### src/rtl/mux_rx_fifo.sv
// mux_rx_fifo: receive-side byte FIFO with overrun tracking and a simple
// request/acknowledge interrupt controller.
//
// Each entry holds {rx_error, rx_data}. The head entry is presented
// combinationally (first-word-fall-through). count/empty/full are registered
// and always agree with the pointer state.
//
// Optional feature macro: MUX_RX_WATERMARK_EN
//   undefined : interrupt trigger = FIFO not empty (watermark port ignored)
//   defined   : interrupt trigger = (count >= watermark) or overrun,
//               with watermark=0 treated as 1
module mux_rx_fifo #(
    parameter int DEPTH = 16,
    parameter int CNT_W = 5
) (
    input  logic             clk,
    input  logic             reset,
    input  logic             rx_valid,
    input  logic [7:0]       rx_data,
    input  logic             rx_error,
    input  logic             rd_en,
    input  logic             clear_overrun,
    input  logic             int_enable,
    input  logic [3:0]       int_level,
    input  logic             int_ack,
    input  logic [CNT_W-1:0] watermark,
    output logic [7:0]       rd_data,
    output logic             rd_error,
    output logic             empty,
    output logic             full,
    output logic [CNT_W-1:0] count,
    output logic             overrun,
    output logic             int_reqn,
    output logic [3:0]       irq_number
);

    localparam int PTR_W = $clog2(DEPTH);

    typedef enum logic [1:0] {
        IRQ_IDLE    = 2'd0,
        IRQ_PENDING = 2'd1,
        IRQ_ACKED   = 2'd2
    } irq_state_t;

    // Storage is not reset: pointers and count define which entries are live.
    logic [8:0]       mem_q [DEPTH];

    logic [PTR_W-1:0] wr_ptr_q, wr_ptr_d;
    logic [PTR_W-1:0] rd_ptr_q, rd_ptr_d;
    logic [CNT_W-1:0] count_q, count_d;
    logic             empty_q, empty_d;
    logic             full_q, full_d;
    logic             overrun_q, overrun_d;

    irq_state_t       state_q, state_d;
    logic             int_reqn_q, int_reqn_d;
    logic [3:0]       irq_number_q, irq_number_d;

    logic             do_wr;
    logic             do_rd;
    logic             drop;
    logic             mem_we;
    logic             trigger;

    // Accept/drop decisions; a full FIFO still accepts a write when a read frees a slot.
    always_comb begin
        do_rd  = rd_en && !empty_q;
        do_wr  = rx_valid && (!full_q || rd_en);
        drop   = rx_valid && full_q && !rd_en;
        mem_we = do_wr && !reset;
    end

    // Next pointer, occupancy and flag values.
    always_comb begin
        wr_ptr_d  = wr_ptr_q;
        rd_ptr_d  = rd_ptr_q;
        count_d   = count_q;
        overrun_d = overrun_q;
        if (do_wr) begin
            wr_ptr_d = wr_ptr_q + PTR_W'(1);
        end
        if (do_rd) begin
            rd_ptr_d = rd_ptr_q + PTR_W'(1);
        end
        case ({do_wr, do_rd})
            2'b10:   count_d = count_q + CNT_W'(1);
            2'b01:   count_d = count_q - CNT_W'(1);
            default: count_d = count_q;
        endcase
        empty_d = (count_d == '0);
        full_d  = (count_d == CNT_W'(DEPTH));
        // A drop in the same cycle as a clear keeps the flag set.
        if (drop) begin
            overrun_d = 1'b1;
        end else if (clear_overrun) begin
            overrun_d = 1'b0;
        end
    end

    // FIFO control registers.
    always_ff @(posedge clk) begin
        if (reset) begin
            wr_ptr_q  <= '0;
            rd_ptr_q  <= '0;
            count_q   <= '0;
            empty_q   <= 1'b1;
            full_q    <= 1'b0;
            overrun_q <= 1'b0;
        end else begin
            wr_ptr_q  <= wr_ptr_d;
            rd_ptr_q  <= rd_ptr_d;
            count_q   <= count_d;
            empty_q   <= empty_d;
            full_q    <= full_d;
            overrun_q <= overrun_d;
        end
    end

    // Entry storage write port.
    always_ff @(posedge clk) begin
        if (mem_we) begin
            mem_q[wr_ptr_q] <= {rx_error, rx_data};
        end
    end

`ifdef MUX_RX_WATERMARK_EN
    logic [CNT_W-1:0] wm_eff;

    // Threshold trigger; a zero threshold behaves like a threshold of one.
    always_comb begin
        wm_eff  = (watermark == '0) ? CNT_W'(1) : watermark;
        trigger = (count_q >= wm_eff) || overrun_q;
    end
`else
    logic unused_watermark;
    assign unused_watermark = ^watermark;

    // Trigger whenever at least one byte is waiting.
    always_comb begin
        trigger = !empty_q;
    end
`endif

    // Interrupt next-state logic; disabling always returns to idle.
    always_comb begin
        state_d      = state_q;
        irq_number_d = irq_number_q;
        if (!int_enable) begin
            state_d = IRQ_IDLE;
        end else begin
            case (state_q)
                IRQ_IDLE: begin
                    if (trigger) begin
                        state_d = IRQ_PENDING;
                    end
                end
                IRQ_PENDING: begin
                    if (int_ack) begin
                        state_d = IRQ_ACKED;
                    end
                end
                IRQ_ACKED: begin
                    if (!trigger) begin
                        state_d = IRQ_IDLE;
                    end
                end
                default: state_d = IRQ_IDLE;
            endcase
        end
        int_reqn_d = (state_d != IRQ_PENDING);
        if (state_d == IRQ_PENDING) begin
            irq_number_d = int_level;
        end
    end

    // Interrupt state and registered request outputs.
    always_ff @(posedge clk) begin
        if (reset) begin
            state_q      <= IRQ_IDLE;
            int_reqn_q   <= 1'b1;
            irq_number_q <= 4'd0;
        end else begin
            state_q      <= state_d;
            int_reqn_q   <= int_reqn_d;
            irq_number_q <= irq_number_d;
        end
    end

    assign rd_data    = mem_q[rd_ptr_q][7:0];
    assign rd_error   = mem_q[rd_ptr_q][8];
    assign empty      = empty_q;
    assign full       = full_q;
    assign count      = count_q;
    assign overrun    = overrun_q;
    assign int_reqn   = int_reqn_q;
    assign irq_number = irq_number_q;

endmodule

### config.mk
export PLATFORM = asap7
export DESIGN_NAME = mux_rx_fifo
export DESIGN_NICKNAME = d
export VERILOG_FILES = /design/src/rtl/mux_rx_fifo.sv
export SDC_FILE = /design/constraint.sdc
export NUM_CORES = 1
export LEC_CHECK = 0
export ABC_CLOCK_PERIOD_IN_PS = 295
export BUFFER_PORTS_ARGS = -buffer_cell BUFx2_ASAP7_75t_R
export CORE_ASPECT_RATIO = 0.8
export CORE_MARGIN = 1
export CORE_UTILIZATION = 60
export CORNER = BC
export DETAILED_ROUTE_END_ITERATION = 16
export GPL_ROUTABILITY_DRIVEN = 0
export PLACE_DENSITY = 0.8
export SLEW_MARGIN = 25
export SYNTH_ARGS = -nofsm -noshare
export SYNTH_HDL_FRONTEND = slang
export SYNTH_SLANG_ARGS = --single-unit
### constraint.sdc
# times in ps, capacitances in fF
create_clock -name clk -period 295 [get_ports clk]
set_input_delay 29.5 -clock clk [delete_from_list [all_inputs] [get_ports clk]]
set_output_delay 29.5 -clock clk [all_outputs]
set_load 2 [all_outputs]
# After elaboration in Yosys (flattened, before gate mapping)
# Memory sizes are Yosys's and may differ from the RTL's. A register that Yosys moved wholly into a read port is not among the register bits.
# Cells that the tools add are included.
dict set report totals {
  ff_bits 23
  ramBits 144
  inputBits 25
  output_inout_bits 22
  memories 1
}
dict set report op_classes {
  addsub 4
  eq_ne 7
  muxes 12
  reduce_logical 13
}
# name depth width rd rd_clocked_by_memory_dff write_ports line_no
set mem_list {}
lappend mem_list {mem_q 16 9 1 1 1 46} ;# logic [8:0] mem_q [DEPTH];
# op count
set ops {}
lappend ops {{5-bit case mux with 2 select lines} 1}
lappend ops {{4-bit by 1-bit adder with 4-bit output, second input constant} 2}
lappend ops {{2-bit 2-to-1 mux} 4}
lappend ops {{4-bit 2-to-1 mux} 2}
lappend ops {{2-bit by 1-bit == test with 1-bit output, second input constant} 3}
lappend ops {{2-bit case mux with 3 select lines} 1}
lappend ops {{5-bit by 1-bit adder with 5-bit output, second input constant} 1}
lappend ops {{5-bit == test, second input constant} 1}
lappend ops {{1-bit logical AND} 5}
lappend ops {{5-bit logical NOT} 1}
lappend ops {{5-bit by 1-bit subtractor with 5-bit output, second input constant} 1}
lappend ops {{2-bit == test, second input constant} 2}
lappend ops {{1-bit logical NOT} 4}
lappend ops {{1-bit 2-to-1 mux} 4}
lappend ops {{2-bit logical NOT} 1}
lappend ops {{2-bit by 1-bit != test with 1-bit output, second input constant} 1}
lappend ops {{2-bit nonzero test} 1}
lappend ops {{1-bit logical OR} 1}

# Depth between registers and ports, before layout
# Gate-level depths: netlist of run 1.
dict set report logic_depth {
  word_depth 6
  mapped_depth 9
  mapped_depth_nobuf 8
}

# Worst setup path after synthesis of run 1
# No wires, ideal clock.
dict set report synth_path {
  kind {register to register}
  start {register empty_q, in the netlist empty}
  end {register full_q, in the netlist full}
  t_arrival_ps 217.1
  setup_slack_ps 62.7
  path_stages_with_launch 10
  n_path_buf 1
  cell_sequence {DFFHQNx1 > BUFx2 > AND2x2 > AND2x2 > FAx1 > INVx1 > OA211x2 > OAI21x1 > AND4x1 > AND3x1}
}
dict set report synth_between {
  elab_chain_cells 5
}
# item line_no
set synth_rtl {}
lappend synth_rtl {{start: declaration} 51} ;# logic empty_q, empty_d;
lappend synth_rtl {{start signal: assignment} 113} ;# empty_q <= empty_d;
lappend synth_rtl {{1-bit logical NOT (*)} -}
lappend synth_rtl {{1-bit logical AND (*)} 67} ;# do_rd = rd_en && !empty_q;
lappend synth_rtl {{2-bit by 1-bit == test with 1-bit output / 2-bit == test (equally long branches)} 85} ;# case ({do_wr, do_rd})
lappend synth_rtl {{5-bit case mux with 2 select lines (*)} 85}
lappend synth_rtl {{5-bit == test (*)} 91} ;# full_d = (count_d == CNT_W'(DEPTH));
lappend synth_rtl {{end signal: assignment} 114} ;# full_q <= full_d;
lappend synth_rtl {{end: declaration} 52} ;# logic full_q, full_d;
# Every way passes the cells marked *; elsewhere a longest branch is shown, timed or not.
# A chain may end at the register's enable or synchronous reset.

==> flow_metrics.tcl, run 1 <==
set metrics [dict create \
    outcome "finished clean" \
    vias 7963 \
    synth.area.top_cells "DFFHQNx1, AO21x1, NOR2x1, OA211x2, NAND2x1" \
    r2r-start "empty" \
    nNetsFinal 1000 \
    clk_pin_slew_ps 13 \
    power.leakage_uw 0.0879 \
    ys_warn_count 1 \
    hold_viol 0 \
    hold_depth 2 \
    instances_no_fill 1077 \
    antennaDiodeCount 0 \
    dr.pass1.iters 5 \
    slew_headroom 0.601 \
    clockBufferDepth 2 \
    async_flop_share 0 \
    wl_m2_um 930 \
    hp-class "input pin to flop" \
    r2r_cells 8 \
    fp.coreArea_um2 195 \
    track_usage 0.101 \
    finalClockSkew_ps 7.00 \
    fin_area_um2 129 \
    crit_slowest_cell "DFFHQNx2" \
    worstPathRequired_ps 266 \
    port-buffer-count 41 \
    yosysMostFrequentCell "DFFHQNx1" \
    grt_max_degree 55 \
    start_kind "flop" \
    min_period_ps 293 \
    crit_family "buffers and inverters" \
    drt_wl_total_mm 2.27 \
    ys_ff_latch 171 \
    finalCritPeriodShare 0.994 \
    maxCapViolations 0 \
    htree_num_levels 4 \
    viasPerCell 7.39 \
    synth.largest_area_cell "DFFHQNx1" \
    routedWlPerCell_um 2.10 \
    whs_ps 0.766 \
    ant_nets 0 \
    post-dp-hpwl_mm 1.36 \
    grt_pass1_wl_mm 3.38 \
    max_stage_delay_ps 42 \
    synth_cell_types 37 \
    drive_gt1_frac 0.281 \
    reg2reg_to "full" \
    num_rows 46 \
    drt_iter0_drc 196 \
    overflow 0 \
    synth-main-ff-cell "DFFHQNx1" \
    place_area_um2 120 \
    synthToLayoutAreaGrowth_pct 8.38 \
    die_area_um2 259 \
    powerDensity_nw_per_um2 19500 \
    min-delay-start "rx_data[6]" \
    grt_pass1_vias 6895 \
    synth_nets 958 \
    path_buf_inv 3 \
    crit_arrival_ps 264 \
    cp-end-kind "output port" \
    clk_latency_ps 66 \
    synth_top_area_share 0.419 \
    wl_m4_um 259 \
    wl_m3_mm 1.05 \
    cts_tree "done" \
    dpl_worst_slack_ps 39.5 \
    netlist_top_cells_count "DFFHQNx1, AO21x1, NOR2x1, NAND2x1, INVx1" \
    avgSynthCellArea_um2 0.128 \
    utilization 0.662 \
    max-vdd-ir-drop_uv 9690 \
    finalSetupViolations 0 \
    cts.sink_count 171 \
    fin_ws_ps 1.76 \
    netlist_instances 932 \
    placed_cells 1011 \
    path_class "flop to output port" \
    root_buffer "BUFx4" \
    die_x_um 17.8 \
    rsz0062_at_grt "true" \
    die_y_um 14.6 \
    ios 47 \
    slew_violations 0 \
    cts_inserted_buffers 17 \
    start_util 0.610 \
    worst_slew_pin_slew_ps 128 \
    ys_seq_area_frac 0.419 \
    r2r_slack_ps 54 \
    path_cells "BUFx6f > BUFx12f > NAND2x1 > OA211x2 > OR3x1 > AND3x1 > AO21x1 > BUFx2" \
    max_freq_mhz 3410 \
    min_to "mem_q[6][6]" \
    synth_area_um2 119 \
    drc_errors 0 \
    cp_max_fo 22 \
]
metrics by stage:
| step | setup TNS [ps] | power (uW) |
|---|---|---|
| final | 0 | 2520 |
| after CTS | -3.49 | 2500 |
| after floorplan | 0 | 1630 |
| after detailed placement | 0 | 1710 |
| after global routing | -5.15 | 2590 |
| after global placement | 0 | 1700 |
cells by family after synthesis:
group | count (synthesis) | synth area share
buffers and inverters | 157 | 0.0873
DFF | 171 | 0.419
and+or+nand+nor | 317 | 0.249
adders and majority gates | 1 | 0.00171
AOI/OAI and AO/OA | 280 | 0.236
xor gates and xnor gates | 6 | 0.00808
layout by cell type, fill, tap and decap left out, types with 2 or more instances in the layout:
| master | instances |
|---|---|
| INVx1 | 89 |
| XNOR2x2 | 4 |
| NOR2x1 | 123 |
| AOI21x1 | 4 |
| BUFx2 | 59 |
| OR5x1 | 2 |
| OA21x2 | 29 |
| OR2x2 | 12 |
| DFFHQNx1 | 169 |
| AND5x2 | 4 |
| XOR2x2 | 2 |
| BUFx3 | 16 |
| BUFx4 | 2 |
| AND2x4 | 10 |
| DFFHQNx2 | 2 |
| BUFx6f | 5 |
| BUFx12f | 4 |
| AO21x1 | 152 |
| BUFx10 | 16 |
| INVx3 | 7 |
| BUFx4f | 3 |
| NAND2x1 | 92 |
| BUFx24 | 2 |
| OA211x2 | 73 |
| OAI21x1 | 14 |
| AND2x2 | 12 |
| AND3x1 | 33 |
| OR3x1 | 23 |
| AO21x2 | 3 |
power breakdown:
part | switching, uW | leakage (uW) | internal (uW)
Combinational | 262 | 0.0593 | 330
Clock | 338 | 0.00495 | 461
Sequential | 82.7 | 0.0236 | 1050
Total | 683 | 0.0879 | 1840
layout make-up:
type,instances,area (um^2)
clock buffer,22,4.67
multi-input combinational,604,58.9
timing repair buffer,88,8.24
tap,92,2.68
sequential,171,49.9
inverter,92,4.11
fill,979,66.1
clock inverter,8,0.656
flip-flops by register name, indices dropped and copies added, names as in the netlist, named ones only:
register,cells
count,5
full,1
empty,1
int_reqn,1
irq_number,4
rd_ptr_q,4
wr_ptr_q,4
state_q,2
overrun,1
mem_q,144
layer usage:
layer | vias up | part of all wire | track usage
M3 | 459 | 0.46 | 0.191
M6 | 0 | 0 | 0
M1 | 3171 | - | -
M7 | - | 0 | 0
M4 | 27 | 0.11 | 0.0280
M5 | 0 | 0.0097 | 0.0170
M2 | 4306 | 0.41 | 0.257
worst reg2reg max path: cells and delay by family, from the launching register on:
family                   cells  stage delay, ps
flip-flops                   1              57
adder cells (fa/ha/maj)      1              34
buffers and inverters        1              16
AND/OR/NAND/NOR              4              88
AO/OA/AOI/OAI                2              40
how the worst max path moves through the flow:
stage,from,slack [ps],cells past startpoint,endpoint
after floorplan,empty,63,9,full
after global placement,rx_valid,42,9,full
after detailed placement,rx_valid,40,9,full
after CTS,flop,-2,7,rd_data[7]
after global routing,flop,-3,8,rd_data[7]
final,flop,2,8,rd_data[7]
what timing repair did:
action	4_1_cts	5_1_grt
cloned	0	5
gates resized for setup	5	28
hold endpoints to repair	24	3
hold buffers	21	2
endpoints found under the setup margin	9	9
pin swaps	0	10
setup buffers	3	5
Power figures use the tool's default switching activity.
==> run 2: changes to the inputs <==
--- a/constraint.sdc
+++ b/constraint.sdc
@@ -4,2 +4,2 @@
 set_output_delay 29.5 -clock clk [all_outputs]
-set_load 2 [all_outputs]
+set_load 5 [all_outputs]
==> run 2 against run 1 <==
Against the previous run:
- the flow now finishes with violations (setup timing)
- register-to-register slack improved by 3 ps
- sequential cell count did not move
- cell area rose by 0.79%
- sequential power barely moved
- maximum frequency fell by 1.9%
- cell count barely moved
- clock skew fell by 2.7 ps
- first-iteration DRC count did not move
- combinational power rose by 8.4%
- die area did not move
- power rose by 3.6%
- clock power rose by 5.3%
- critical path type unchanged
- largest power group unchanged
==> flow_metrics.tcl, run 2 (synthesized netlist as in run 1, its figures left out) <==
set metrics [dict create \
    layout_common_cells "DFFHQNx1, AO21x1, NOR2x1, NAND2x1, INVx1" \
    finalClockSkew_ps 4.32 \
    htree_num_levels 4 \
    clockBufferDepth 2 \
    cts_tree "done" \
    path_class "flop to output port" \
    instances_no_fill 1076 \
    cp_max_fo 52 \
    hold_depth 4 \
    cts_inserted_buffers 17 \
    dpl_worst_slack_ps 40.0 \
    power.leakage_uw 0.0895 \
    outcome "finished with violations" \
    final_common_cell "DFFHQNx1" \
    port-buffer-count 41 \
    grt_pass1_wl_mm 3.58 \
    slew_headroom 0.606 \
    track_usage 0.109 \
    start_kind "flop" \
    min_to "count[2]" \
    slew_violations 0 \
    overflow 0 \
    cts.sink_count 171 \
    min_period_ps 299 \
    crit_arrival_ps 269 \
    powerDensity_nw_per_um2 20100 \
    synthToLayoutAreaGrowth_pct 9.24 \
    violations "setup timing" \
    maxCapViolations 0 \
    num_rows 46 \
    placed_cells 1010 \
    hold_viol 0 \
    vias 8048 \
    fin_ws_ps -3.81 \
    reg2reg_to "full" \
    r2r_slack_ps 57 \
    max-vdd-ir-drop_uv 7630 \
    crit_family "compound AO/OA/AOI/OAI gates" \
    place_area_um2 120 \
    nNetsFinal 999 \
    r2r_cells 8 \
    finalSetupViolations 5 \
    grt_max_degree 53 \
    path_cells "BUFx12f > OA211x2 > OR3x1 > AND3x1 > AO21x1 > BUFx3" \
    max_stage_delay_ps 53 \
    ios 47 \
    r2r-start "empty" \
    rsz0062_at_grt "true" \
    hp-class "input pin to flop" \
    grt_pass1_vias 7128 \
    clk_latency_ps 64 \
    largest_register_ffs 144 \
    drt_iter0_drc 196 \
    crit_slowest_cell "DFFHQNx2" \
    die_area_um2 259 \
    fp.coreArea_um2 195 \
    regMostFlops "mem_q" \
    ant_nets 0 \
    die_y_um 14.6 \
    min-delay-start "reset" \
    post-dp-hpwl_mm 1.35 \
    worst_slew_pin_slew_ps 126 \
    root_buffer "BUFx4" \
    cp-end-kind "output port" \
    routedWlPerCell_um 2.13 \
    max_freq_mhz 3350 \
    die_x_um 17.8 \
    fin_area_um2 130 \
    drive_gt1_frac 0.282 \
    finalCritPeriodShare 1.01 \
    drt_wl_total_mm 2.30 \
    dr.pass1.iters 4 \
    start_util 0.610 \
    worstPathRequired_ps 266 \
    path_buf_inv 2 \
    viasPerCell 7.48 \
    clk_pin_slew_ps 15 \
    antennaDiodeCount 0 \
    drc_errors 0 \
]
-- run 2: timing repair --
item,in CTS,in global routing
setup buffers,4,0
hold endpoints to repair,28,10
gates cloned,5,1
hold buffers,21,5
resized for setup,22,3
pin swaps,2,11
setup endpoints to repair,9,9
-- run 2: cell type report --
class	instances	area, um^2
fill	960	65.0
clock inverter	3	0.219
multi-input combinational	604	58.9
inverter	92	4.10
clock buffer	27	5.39
timing repair buffer	87	8.92
sequential	171	49.9
tap	92	2.68
-- run 2: how the worst max path moves through the flow --
stage              endpoint  depth (start not counted)      from  slack, ps
2_1_floorplan          full                          9     empty         61
3_3_place_gp   mem_q[15][2]                          7  rx_valid         43
3_5_place_dp   mem_q[15][4]                          7  rx_valid         40
4_1_cts            rd_error                          8      flop        0.2
5_1_grt          rd_data[7]                          8      flop         -9
6_report         rd_data[3]                          6      flop         -4
-- run 2: per-layer routing --
metal	track usage	routed length [um]	vias up
M7	0	0	-
M1	-	-	3168
M2	0.267	922	4373
M4	0.0332	279	37
M5	0.0214	33	0
M3	0.208	1060	470
M6	0	0	0
-- run 2: report_power, final --
part	internal (uW)	leakage [uW]	switching, uW	total [uW]
sequential	1050	0.0236	82.3	1130
combinational	345	0.0606	297	642
clock	512	0.00526	329	841
-- run 2: worst min-delay path, cell delays in order --
cell,delay [ps]
BUFx2,10
BUFx2,15
BUFx2,18
AOI21x1,6
-- run 2: through the flow --
stage,utilization,TNS (ps),hold slack (ps),power [uW]
floorplan,-,0,33.1,1660
global placement,0.614,0,44.6,1740
detailed placement,0.614,0,44.7,1740
CTS,0.663,0,0.139,2610
global route,0.667,-62.3,0.462,2670
finish,0.667,-11.5,2.47,2620
==> run 3: changes to the inputs <==
Settings changed: SETUP_SLACK_MARGIN set to 20.0.
==> run 3 against run 2 <==
Against the previous run:
- the run now ends clean
- clock skew down 0.44 ps
- first-iteration DRC count up 20%
- critical path type unchanged
- setup slack better by 4.9 ps
- global-route usage about the same
- cell count unchanged
- largest cell class unchanged
- critical endpoint unchanged
- worst hold slack better by 0.56 ps
- cell area unchanged
- die area unchanged
- highest routed layer unchanged
==> flow_metrics.tcl, run 3 (synthesized netlist as in run 1, its figures left out) <==
set metrics [dict create \
    port-buffer-count 41 \
    wl_m3_mm 1.06 \
    fp.coreArea_um2 195 \
    rsz0062_at_grt "true" \
    cts_inserted_buffers 17 \
    crit_arrival_ps 264 \
    outcome "finished clean" \
    worst_slew_pin_slew_ps 127 \
    hp-class "input pin to flop" \
    drc_errors 0 \
    largest_register_ffs 144 \
    instances_no_fill 1076 \
    nNetsFinal 999 \
    root_buffer "BUFx4" \
    routedWlPerCell_um 2.13 \
    slew_violations 0 \
    cts_tree "done" \
    ant_nets 0 \
    htree_num_levels 4 \
    worstPathRequired_ps 266 \
    finalSetupViolations 0 \
    cp_max_fo 52 \
    viasPerCell 7.47 \
    drive_gt1_frac 0.280 \
    path_class "flop to output port" \
    totalNegativeSetupSlack_ps 0 \
    overflow 0 \
    start_util 0.610 \
    hold_viol 0 \
    crit_slowest_cell "DFFHQNx2" \
    utilization 0.667 \
    nFillCells 960 \
    synthToLayoutAreaGrowth_pct 9.24 \
    layout_common_cells "DFFHQNx1, AO21x1, NOR2x1, NAND2x1, INVx1" \
    start_kind "flop" \
    placed_cells 1010 \
    r2r_slack_ps 58 \
    max-vdd-ir-drop_uv 7620 \
    post-dp-hpwl_mm 1.35 \
    die_y_um 14.6 \
    vias 8041 \
    wl_m2_um 912 \
    die_area_um2 259 \
    ios 47 \
    max_freq_mhz 3400 \
    cp-end-kind "output port" \
    cts.sink_count 171 \
    clk_latency_ps 63 \
    wl_m4_um 286 \
    finalCritPeriodShare 0.996 \
    dr.pass1.iters 4 \
    maxCapViolations 0 \
    max_stage_delay_ps 53 \
    clockBufferDepth 2 \
    regMostFlops "mem_q" \
    grt_max_degree 53 \
    drt_iter0_drc 235 \
    clk_pin_slew_ps 12 \
    grt_pass1_vias 7147 \
    power.leakage_uw 0.0895 \
    num_rows 46 \
    path_buf_inv 2 \
    crit_family "compound AO/OA/AOI/OAI gates" \
    grt_pass1_wl_mm 3.59 \
    min_period_ps 294 \
    final_common_cell "DFFHQNx1" \
    finalClockSkew_ps 3.89 \
    drt_wl_total_mm 2.29 \
    path_cells "BUFx12f > OA211x2 > OR3x1 > AND3x1 > AO21x1 > BUFx3" \
    powerDensity_nw_per_um2 20100 \
    antennaDiodeCount 0 \
    die_x_um 17.8 \
    slew_headroom 0.603 \
    track_usage 0.109 \
]
## run 3: cell count changes in the layout (fill, tap and decap cells not counted)
cell	previous run	this run
BUFx10	18	17
BUFx12f	4	5
NAND2x1	91	92
NAND2x2	1	0
## run 3: power breakdown
group / total, uW / switching, uW / leakage (uW) / internal [uW]
Sequential: 1130 / 82.0 / 0.0236 / 1050
Combinational: 642 / 296 / 0.0606 / 346
Clock: 839 / 327 / 0.00526 / 512
## run 3: path summary, 6_finish.rpt
kind,startpoint,endpoint,cells past startpoint
max reg2reg,empty,full,8
max,flop,rd_data[3],6
min,rx_data[1],mem_q[10][1],2
min reg2reg,rd_ptr_q[2],flop,2
## run 3: what timing repair did
item	4_1_cts	5_1_grt
pin swaps	9	2
cloned	6	0
setup buffers	4	0
gates resized for setup	24	1
endpoints found under the setup margin	9	9
endpoints found under the hold margin	28	10
hold buffers	21	5
## run 3: area by class of cell
type                       count  area [um^2]  area share
clock buffer                  27         5.39      0.0415
clock inverter                 3        0.219     0.00168
inverter                      92         4.10      0.0315
multi-input combinational    604         58.9       0.452
sequential                   171         49.9       0.383
tap                           92         2.68      0.0206
timing repair buffer          87         8.98      0.0690
## run 3: through the flow
stage          cell area, um^2  hold slack (ps)  setup slack (ps)  total power (uW)
6_report                   130             3.03              1.07              2610
5_1_grt                    130            0.462             -9.38              2670
4_1_cts                    130            0.139             0.165              2610
3_5_place_dp               120             44.7              40.0              1740
3_3_place_gp               120             44.6              42.9              1740
2_1_floorplan              119             33.1              61.3              1660
## run 3: worst register-to-register path, stage by stage, from the launching register on
cell	delay [ps]
DFFHQNx1	55
AND2x2	23
AND2x2	17
FAx1	34
INVx1	16
OA211x2	27
OAI21x1	13
AND4x1	28
AND3x1	19
## run 3: metal layers
layer	part of all wire	global-route usage	vias up
M1	-	-	3168
M2	0.40	0.267	4354
M3	0.46	0.208	487
M4	0.13	0.0353	32
M5	0.014	0.0214	0
M6	0	0	0
M7	0	0	-
